## src/rtl/bram_rr_arbiter.sv

```systemverilog
// Round-robin arbiter sharing both ports of a true dual-port block RAM among NUM_REQ requesters.
// After reset it can zero-fill the RAM, and it returns synchronous read data to whichever requester issued the read.
module bram_rr_arbiter #(
    parameter int NUM_REQ        = 4,
    parameter int DWIDTH         = 8,
    parameter int DEPTH          = 256,
    parameter int ADDR_W         = $clog2(DEPTH),
    parameter int CLEAR_ON_RESET = 1
) (
    input  logic                      clk,
    input  logic                      rst,
    input  logic [NUM_REQ-1:0]        req_valid,
    input  logic [NUM_REQ-1:0]        req_we,
    input  logic [NUM_REQ*ADDR_W-1:0] req_addr,
    input  logic [NUM_REQ*DWIDTH-1:0] req_wdata,
    output logic [NUM_REQ-1:0]        req_ready,
    output logic [NUM_REQ-1:0]        rsp_valid,
    output logic [NUM_REQ*DWIDTH-1:0] rsp_data,
    output logic                      init_done,
    output logic                      bram_clk_en,
    output logic                      bram_singleportmode,
    output logic                      bram_port_en_0,
    output logic                      bram_wr_en_0,
    output logic [ADDR_W-1:0]         bram_addr_0,
    output logic [DWIDTH-1:0]         bram_data_in_0,
    input  logic [DWIDTH-1:0]         bram_data_out_0,
    output logic                      bram_port_en_1,
    output logic                      bram_wr_en_1,
    output logic [ADDR_W-1:0]         bram_addr_1,
    output logic [DWIDTH-1:0]         bram_data_in_1,
    input  logic [DWIDTH-1:0]         bram_data_out_1
);
    localparam int PTR_W = $clog2(NUM_REQ);

    typedef enum logic {INIT, RUN} state_t;
    localparam state_t RESET_STATE = (CLEAR_ON_RESET != 0) ? INIT : RUN;

    state_t              state_reg, state_next;
    logic [ADDR_W-1:0]   init_addr_reg, init_addr_next;
    logic                init_done_reg, init_done_next;
    logic [PTR_W-1:0]    rr_ptr_reg, rr_ptr_next;

    logic [ADDR_W-1:0]   addr_arr  [NUM_REQ];
    logic [DWIDTH-1:0]   wdata_arr [NUM_REQ];
    logic [PTR_W:0]      scan_sum  [NUM_REQ];
    logic [PTR_W-1:0]    scan_idx  [NUM_REQ];

    logic                grant_a, grant_b;
    logic [PTR_W-1:0]    idx_a, idx_b;

    logic                rsp_valid_reg [NUM_REQ];
    logic                rsp_port_reg  [NUM_REQ];
    logic [DWIDTH-1:0]   hold_reg      [NUM_REQ];
    logic [DWIDTH-1:0]   rsp_data_cur  [NUM_REQ];

    function automatic logic [PTR_W-1:0] ptr_after(input logic [PTR_W-1:0] p);
        return (p == PTR_W'(NUM_REQ - 1)) ? '0 : p + PTR_W'(1);
    endfunction

    // scan_idx[k] is the k-th requester visited when starting from rr_ptr.
    for (genvar gi = 0; gi < NUM_REQ; gi++) begin : g_req
        assign addr_arr[gi]  = req_addr[gi*ADDR_W +: ADDR_W];
        assign wdata_arr[gi] = req_wdata[gi*DWIDTH +: DWIDTH];
        assign scan_sum[gi]  = {1'b0, rr_ptr_reg} + (PTR_W+1)'(gi);
        assign scan_idx[gi]  = (scan_sum[gi] >= (PTR_W+1)'(NUM_REQ))
                             ? PTR_W'(scan_sum[gi] - (PTR_W+1)'(NUM_REQ))
                             : PTR_W'(scan_sum[gi]);
        assign rsp_data_cur[gi] = rsp_valid_reg[gi]
                                ? (rsp_port_reg[gi] ? bram_data_out_1 : bram_data_out_0)
                                : hold_reg[gi];
        assign rsp_data[gi*DWIDTH +: DWIDTH] = rsp_data_cur[gi];
        assign rsp_valid[gi] = rsp_valid_reg[gi];
    end

    // A second grant may not touch the first grant's address if either of them writes.
    always_comb begin
        grant_a   = 1'b0;
        grant_b   = 1'b0;
        idx_a     = '0;
        idx_b     = '0;
        req_ready = '0;
        if (state_reg == RUN) begin
            for (int k = 0; k < NUM_REQ; k++) begin
                if (req_valid[scan_idx[k]]) begin
                    if (!grant_a) begin
                        grant_a = 1'b1;
                        idx_a   = scan_idx[k];
                    end else if (!grant_b &&
                                 !((addr_arr[scan_idx[k]] == addr_arr[idx_a]) &&
                                   (req_we[idx_a] || req_we[scan_idx[k]]))) begin
                        grant_b = 1'b1;
                        idx_b   = scan_idx[k];
                    end
                end
            end
        end
        if (grant_a) req_ready[idx_a] = 1'b1;
        if (grant_b) req_ready[idx_b] = 1'b1;
    end

    always_comb begin
        rr_ptr_next = rr_ptr_reg;
        if (grant_b)      rr_ptr_next = ptr_after(idx_b);
        else if (grant_a) rr_ptr_next = ptr_after(idx_a);
    end

    always_comb begin
        state_next     = state_reg;
        init_addr_next = init_addr_reg;
        init_done_next = init_done_reg;
        case (state_reg)
            INIT: begin
                init_addr_next = init_addr_reg + ADDR_W'(2);
                if (init_addr_reg == ADDR_W'(DEPTH - 2)) begin
                    state_next     = RUN;
                    init_done_next = 1'b1;
                end
            end
            default: ;
        endcase
    end

    always_comb begin
        bram_port_en_0 = 1'b0;
        bram_wr_en_0   = 1'b0;
        bram_addr_0    = '0;
        bram_data_in_0 = '0;
        bram_port_en_1 = 1'b0;
        bram_wr_en_1   = 1'b0;
        bram_addr_1    = '0;
        bram_data_in_1 = '0;
        if (state_reg == INIT) begin
            bram_port_en_0 = 1'b1;
            bram_wr_en_0   = 1'b1;
            bram_addr_0    = init_addr_reg;
            bram_port_en_1 = 1'b1;
            bram_wr_en_1   = 1'b1;
            bram_addr_1    = init_addr_reg + ADDR_W'(1);
        end else begin
            if (grant_a) begin
                bram_port_en_0 = 1'b1;
                bram_wr_en_0   = req_we[idx_a];
                bram_addr_0    = addr_arr[idx_a];
                bram_data_in_0 = wdata_arr[idx_a];
            end
            if (grant_b) begin
                bram_port_en_1 = 1'b1;
                bram_wr_en_1   = req_we[idx_b];
                bram_addr_1    = addr_arr[idx_b];
                bram_data_in_1 = wdata_arr[idx_b];
            end
        end
    end

    assign init_done           = init_done_reg;
    assign bram_clk_en         = 1'b1;
    assign bram_singleportmode = 1'b0;

    always_ff @(posedge clk) begin
        if (rst) begin
            state_reg     <= RESET_STATE;
            init_addr_reg <= '0;
            init_done_reg <= (CLEAR_ON_RESET != 0) ? 1'b0 : 1'b1;
            rr_ptr_reg    <= '0;
        end else begin
            state_reg     <= state_next;
            init_addr_reg <= init_addr_next;
            init_done_reg <= init_done_next;
            rr_ptr_reg    <= rr_ptr_next;
        end
    end

    // Remember which port each requester's read went to, so the RAM output is steered back next cycle.
    always_ff @(posedge clk) begin
        for (int i = 0; i < NUM_REQ; i++) begin
            if (rst) begin
                rsp_valid_reg[i] <= 1'b0;
                rsp_port_reg[i]  <= 1'b0;
                hold_reg[i]      <= '0;
            end else begin
                rsp_valid_reg[i] <= !req_we[i] &&
                                    ((grant_a && (idx_a == PTR_W'(i))) ||
                                     (grant_b && (idx_b == PTR_W'(i))));
                rsp_port_reg[i]  <= grant_b && (idx_b == PTR_W'(i));
                hold_reg[i]      <= rsp_data_cur[i];
            end
        end
    end
endmodule

```

## config.mk

```make
export PLATFORM = ihp-sg13g2
export DESIGN_NAME = bram_rr_arbiter
export DESIGN_NICKNAME = d
export VERILOG_FILES = /design/src/rtl/bram_rr_arbiter.sv
export SDC_FILE = /design/constraint.sdc
export NUM_CORES = 1
export LEC_CHECK = 0
export BUFFER_PORTS_ARGS = -buffer_cell sg13g2_buf_2
export CAP_MARGIN = 20
export CORE_MARGIN = 22
export CORE_UTILIZATION = 50
export DETAILED_ROUTE_END_ITERATION = 8
export HOLD_SLACK_MARGIN = 0.12
export PLACE_DENSITY = 0.75
export SLEW_MARGIN = 20
export SYNTH_ARGS = -nofsm -noshare
export SYNTH_HDL_FRONTEND = slang
export SYNTH_SLANG_ARGS = --single-unit
```

## constraint.sdc

```tcl
create_clock -name clk -period 3.96 [get_ports clk]
set_clock_uncertainty 0.2 [all_clocks]
set_input_delay 0.396 -clock clk [delete_from_list [all_inputs] [get_ports clk]]
set_output_delay 0.396 -clock clk [all_outputs]
set_load 0.02 [all_outputs]
```

==> flow_summary_export.csv, run 1 <==
group,metric,value,unit
placed_design,dpl_worst_slack,0.180,ns
hold_path,min_path_type,"reg2reg",
die,die_h,200,µm
global_route,grt_use_total,0.104,
placed_design,port_buffers,166,
worst_setup_path,crit_fanout,8,
clocking,cts.clk_slew.worst_paths,0.03,ns
worst_setup_path,cp_top_family,"buffers and inverters",
cells_and_area,area_delta_synth_final,14.1,%
worst_setup_path,path_class,"in2out",
clocking,insertion_delay,0.17,ns
die,tap_cells,0,
routing,drc_errors,0,
routing,via_per_inst,6.50,
cells_and_area,drive_gt1_frac,0.199,
routing,wl_metal3,14.9,mm
synth,muxShareOfSynthArea,0.290,
synth,synth_xor_area_frac,0.0276,
worst_setup_path,start_kind,"primary input",
synth,synthesis.area,12100,µm²
routing,vias,6856,
placed_design,postPlaceCellArea,13400,µm²
sta,drv_fanout,0,
worst_setup_path,critPathArrivalTime,3.17,ns
sta,finalHoldViolCount,0,
clocking,cts_made_buffers,9,
synth,synth-main-ff-cell,"dfrbpq_1",
synth,synth_top_area_cell,"dfrbpq_1",
routing,routed_wl,32.1,mm
placed_design,globalplace.congestion,0.626,
routing,wl_metal4,1.63,mm
clocking,cts_max_level,3,
placed_design,dp_cells,1032,
die,io-pin-count,169,
cells_and_area,fin_nets,1142,
global_route,grt_max_degree,9,
global_route,grt.overflow.total,0,
sta,slew_viol_final,0,
power,powerDensity,93.0,nW/µm²
sta,max_freq,0.266,GHz
routing,drt_pass1_iterations,5,
cells_and_area,layout.cells.non_filler,1055,
cells_and_area,largest_reg_flops,32,
die,rows,40,
routing,drt_first_iter_violations,511,
clocking,clock_sinks,51,
sta,period_needed,3.76,ns
synth,synth_comb_area_leader,"multiplexers",
placed_design,post-dp-hpwl,26.3,mm
global_route,grt_pass1_wl,48.1,mm
worst_setup_path,cp.required,3.36,ns
synth,syn-mean-instance-area,14.5,µm²
outcome,status,"finished, final reports clean",
clocking,clockRootBuffer,"buf_8",
routing,route.detailed.wl_per_inst,30.4,µm
die,core_area,23500,µm²
synth,seq_area_frac_synth,0.206,
global_route,grt_pass1_vias,6816,
sta,slew_headroom,0.811,
die,die_w,200,µm
flow_run,cap_viol_max_count,0,
sta,period_share,0.951,
cells_and_area,stdcell_area,13800,µm²
clocking,cts_tree,"done",
worst_setup_path,path_buf_inv,7,
synth,synth_area_leaders,"dfrbpq_1 (21%), mux2_1 (17%), mux4_1 (12%), a22oi_1 (4.7%), nor2b_1 (4.2%)",
global_route,antenna_found_initial,0,
sta,setup_viol,0,
worst_setup_path,max_stage_delay,0.28,ns
synth,yosysUniqueCellTypes,38,
routing,antenna_left,0,
sta,worst_pin_slew,0.475,ns
power,p_leak,685,nW
sta,worst_slack,0.196,ns
power,vdd_drop_max,2750,µV
cells_and_area,fin_util,0.588,
routing,wl_metal2,15.5,mm
synth,synthesis.instances,833,
synth,synth_compound_area_frac,0.144,
cells_and_area,num_antenna_cells,0,
synth,synth-simple-area-share,0.203,
worst_setup_path,cp_common_cell,"buf_2",
synth,ys_ff_latch,51,
die,initial_core_util,0.515,
worst_setup_path,path_cells,"buf_2, buf_1, nor2b_2, o21ai_1, a22oi_1, buf_2, mux4_1, xor2_1, nor4_1, nand4_1, and3_1, o21ai_1, buf_2, buf_2, mux2_1, a22oi_1, inv_1, buf_2",
worst_setup_path,endpoint_kind,"output port",
synth,synth_top_area_frac,0.206,
die,dieArea,39900,µm²
worst_setup_path,cp_slowest_cell,"mux4_1",
clocking,clk_path_buf_depth,2,
synth,ys_warn_count,1,
power,total_power,1.28,mW
==> where the power goes <==
group / switching [mW] / total [mW] / internal [mW]
registers: 0.00201 / 0.702 / 0.700
clock network: 0.129 / 0.301 / 0.171
logic: 0.151 / 0.282 / 0.131
==> area by class of cell <==
cell class	count	area [µm²]
Fill cell	1291	9700
Multi-Input combinational cell	611	8050
Sequential cell	51	2500
Timing Repair Buffer	271	2340
Tie cell	53	385
Inverter	55	303
Clock buffer	9	212
Clock inverter	5	27.2
==> worst register-to-register path: stages (launching register included) <==
cell and delay [ns]:
dfrbpq_1 0.27, buf_1 0.20, and2_1 0.14, o21ai_1 0.09
a22oi_1 0.12, buf_2 0.21, mux4_1 0.28, xor2_1 0.11
nor4_1 0.17, nand4_1 0.23, and3_1 0.16, o21ai_1 0.18
buf_1 0.15, and2_1 0.14, or2_1 0.12, and2_1 0.09
==> routing by layer <==
layer	vias up	track usage	part of all wire
Metal5	-	0	0.00072
Metal4	5	0.00327	0.051
Metal3	255	0.173	0.47
Metal2	3210	0.250	0.48
Metal1	3386	-	-
==> synthesized netlist by cell type, types with 11 or more instances <==
master / number
and3_1: 11
nor2b_1: 56
buf_8: 13
inv_1: 53
and2_1: 23
nand3_1: 27
mux2_1: 116
nand2b_1: 14
buf_2: 16
buf_4: 14
a22oi_1: 53
xnor2_1: 13
nor3_1: 11
a21o_1: 12
nand2_1: 30
or2_1: 12
mux4_1: 37
dfrbpq_1: 51
buf_1: 69
a221oi_1: 16
nor2_1: 54
o21ai_1: 44
a21oi_1: 37
==> metrics by stage <==
stage                     hold slack, ns  setup TNS (ns)
after floorplan                   0.0958               0
final                              0.127               0
after global placement            0.0793               0
after CTS                          0.131               0
after detailed placement          0.0870               0
after global routing               0.147        -0.00707
==> worst paths after layout <==
kind                          from  depth (start not counted)           endpoint  slack, ns
hold reg to reg   init_addr_reg[1]                          2   init_addr_reg[1]       0.13
setup reg to reg     rr_ptr_reg[1]                         15   rsp_valid_reg[1]       1.00
hold / removal    init_addr_reg[1]                          2   init_addr_reg[1]       0.13
setup / recovery      req_valid[2]                         18  bram_data_in_1[7]       0.20
==> cells by family after synthesis <==
group,count (synthesis)
xor gates and xnor gates,23
buffers and inverters,169
other,2
DFF,51
and+or+nand+nor,270
muxes,153
AOI/OAI and AO/OA,165
==> what timing repair did <==
item	4_1_cts	5_1_grt
setup buffers	0	8
setup endpoints to repair	0	15
resized for setup	0	8
hold buffers	1	0
endpoints found under the hold margin	1	0
==> cells in the final DEF, fill, tap and decap left out, types with 11 or more instances in the layout <==
cell | netlist | layout
buf_2 | 16 | 180
mux2_1 | 116 | 116
buf_1 | 69 | 86
inv_1 | 53 | 58
nor2b_1 | 56 | 56
nor2_1 | 54 | 54
a22oi_1 | 53 | 53
tiehi | 1 | 52
dfrbpq_1 | 51 | 51
o21ai_1 | 44 | 44
a21oi_1 | 37 | 37
mux4_1 | 37 | 37
nand2_1 | 30 | 30
nand3_1 | 27 | 27
and2_1 | 23 | 23
a221oi_1 | 16 | 16
nand2b_1 | 14 | 14
xnor2_1 | 13 | 13
or2_1 | 12 | 12
a21o_1 | 12 | 12
nor3_1 | 11 | 11
and3_1 | 11 | 11
No activity file was read; power rests on OpenSTA's default activity.
==> run 2, diff against run 1 <==
--- a/config.mk
+++ b/config.mk
@@ -7,11 +7,13 @@
 export LEC_CHECK = 0
 export BUFFER_PORTS_ARGS = -buffer_cell sg13g2_buf_2
 export CAP_MARGIN = 20
+export CELL_PAD_IN_SITES_DETAIL_PLACEMENT = 0
+export CELL_PAD_IN_SITES_GLOBAL_PLACEMENT = 2
 export CORE_MARGIN = 22
-export CORE_UTILIZATION = 50
+export CORE_UTILIZATION = 39
 export DETAILED_ROUTE_END_ITERATION = 8
 export HOLD_SLACK_MARGIN = 0.12
-export PLACE_DENSITY = 0.75
+export PLACE_DENSITY = 0.91
 export SLEW_MARGIN = 20
 export SYNTH_ARGS = -nofsm -noshare
 export SYNTH_HDL_FRONTEND = slang
==> run 2 against run 1 <==
  * Sequential cell count is the same
  * Critical path type is now reg2out
  * Combinational power down 2%
  * Cell count shrank 0.38%
  * Die area rose by 22%
  * Largest power group unchanged
  * Wire length grew 2.2%
  * First-iteration DRC count fell by 16%
  * Sequential power barely moved
  * Critical path depth fell by 1
  * Clock power about the same
  * Via count fell by 2.7%
  * Design area down 0.37%
==> flow_summary_export.csv, run 2 (synthesis gave the netlist of run 1 again) <==
group,metric,value,unit
clocking,cts_made_buffers,9,
global_route,grt.overflow.total,0,
routing,drt_pass1_iterations,5,
routing,vias,6668,
sta,slew_viol_final,0,
worst_setup_path,path_buf_inv,8,
cells_and_area,num_antenna_cells,0,
routing,via_per_inst,6.34,
global_route,grt_pass1_vias,6797,
worst_setup_path,path_class,"reg2out",
die,tap_cells,0,
sta,rsz0062_at_grt,"false",
sta,tns,0,ns
routing,wl_metal2,16.3,mm
cells_and_area,nFillCells,1942,
die,die_w,220,µm
clocking,clock_sinks,51,
cells_and_area,area_delta_synth_final,13.6,%
clocking,clk_path_buf_depth,2,
routing,drc_errors,0,
power,p_leak,1110,nW
sta,slew_headroom,0.832,
sta,setup_viol,0,
worst_setup_path,cp_slowest_cell,"mux4_1",
clocking,cts.clk_slew.worst_paths,0.03,ns
sta,period_share,0.932,
placed_design,globalplace.congestion,0.610,
clocking,cts_tree,"done",
sta,max_freq,0.271,GHz
cells_and_area,layout.cells.non_filler,1051,
clocking,clockRootBuffer,"buf_8",
die,core_area,30500,µm²
die,initial_core_util,0.396,
die,io-pin-count,169,
placed_design,port_buffers,166,
worst_setup_path,endpoint_kind,"output port",
outcome,status,"finished, final reports clean",
sta,finalHoldViolCount,0,
hold_path,min_path_type,"reg2reg",
global_route,grt_pass1_wl,48.5,mm
worst_setup_path,crit_fanout,8,
cells_and_area,final_cell_mix,"buf_2 (181), mux2_1 (116), buf_1 (83)",
routing,wl_metal3,15.1,mm
global_route,grt_use_total,0.0875,
die,dieArea,48500,µm²
cells_and_area,largest_reg_flops,32,
sta,worst_slack,0.270,ns
clocking,cts_max_level,3,
power,powerDensity,93.1,nW/µm²
cells_and_area,stdcell_area,13800,µm²
placed_design,post-dp-hpwl,27.5,mm
worst_setup_path,max_stage_delay,0.29,ns
worst_setup_path,path_cells,"buf_1, buf_2, buf_2, mux4_1, nand2_1, mux2_1, and4_1, nand4_1, o21ai_1, nand4_1, nand2_2, buf_1, buf_1, buf_1, a22oi_1, inv_1, buf_2",
placed_design,dpl_worst_slack,0.276,ns
worst_setup_path,cp_top_family,"buffers and inverters",
cells_and_area,fin_nets,1138,
placed_design,dp_cells,1035,
worst_setup_path,cp.required,3.36,ns
worst_setup_path,cp_common_cell,"buf_1",
global_route,grt_max_degree,9,
cells_and_area,final_common_cell,"buf_2",
sta,period_needed,3.69,ns
routing,route.detailed.wl_per_inst,31.2,µm
routing,wl_metal4,1.36,mm
routing,antenna_left,0,
routing,routed_wl,32.8,mm
cells_and_area,drive_gt1_frac,0.199,
worst_setup_path,critPathArrivalTime,3.09,ns
global_route,antenna_found_initial,0,
die,die_h,220,µm
power,vdd_drop_max,1140,µV
sta,drv_fanout,0,
flow_run,cap_viol_max_count,0,
worst_setup_path,start_kind,"flop",
sta,worst_pin_slew,0.421,ns
cells_and_area,fin_util,0.451,
placed_design,postPlaceCellArea,13500,µm²
clocking,insertion_delay,0.17,ns
routing,drt_first_iter_violations,430,
die,rows,46,
## run 2: changes by cell type in the layout (fill, tap and decap cells not counted), sizes merged
| cell | previous run | this run |
|---|---|---|
| buf | 279 | 275 |
## run 2: worst paths after layout
path                         start                 to  slack [ns]  cells after the start
setup / recovery     rr_ptr_reg[0]  bram_data_in_1[1]        0.27                     17
hold / removal    init_addr_reg[1]   init_addr_reg[1]        0.12                      2
setup reg to reg     rr_ptr_reg[0]   rsp_valid_reg[1]        0.96                     15
hold reg to reg   init_addr_reg[1]   init_addr_reg[1]        0.12                      2
## run 2: metrics by stage
stage,hold slack (ns),total power [mW]
global placement,0.0863,0.981
detailed placement,0.0851,0.982
finish,0.120,1.28
floorplan,0.0958,0.906
global route,0.140,1.33
CTS,0.121,1.28
## run 2: routing by layer
metal | part of all wire | track usage | up-vias
Metal1 | - | - | 3379
Metal2 | 0.50 | 0.215 | 3102
Metal3 | 0.46 | 0.143 | 187
Metal4 | 0.041 | 0.000184 | 0
Metal5 | 0 | 0 | -
## run 2: final cells by class
class | count | area (µm²) | area share
multi-input combinational | 611 | 8050 | 0.585
sequential | 51 | 2500 | 0.182
timing repair buffer | 267 | 2290 | 0.166
tie | 53 | 385 | 0.0279
inverter | 55 | 303 | 0.0220
clock buffer | 9 | 212 | 0.0154
clock inverter | 5 | 27.2 | 0.00198
## run 2: what timing repair did
action                     CTS  global route
setup endpoints to repair    0            10
hold buffers                 1             0
gates resized for setup      0             4
hold endpoints to repair     1             0
setup buffers                0             1
## run 2: where the power goes
part	internal, mW	total, mW	switching (mW)
registers	0.700	0.702	0.00184
logic	0.129	0.277	0.148
clock network	0.171	0.302	0.130
total	1.00	1.28	0.280
## run 2: worst min-delay path, cell delays in order, from the launching register on
cell and delay [ns]:
dfrbpq_1 0.19, nor2b_1 0.06, nor3_1 0.03
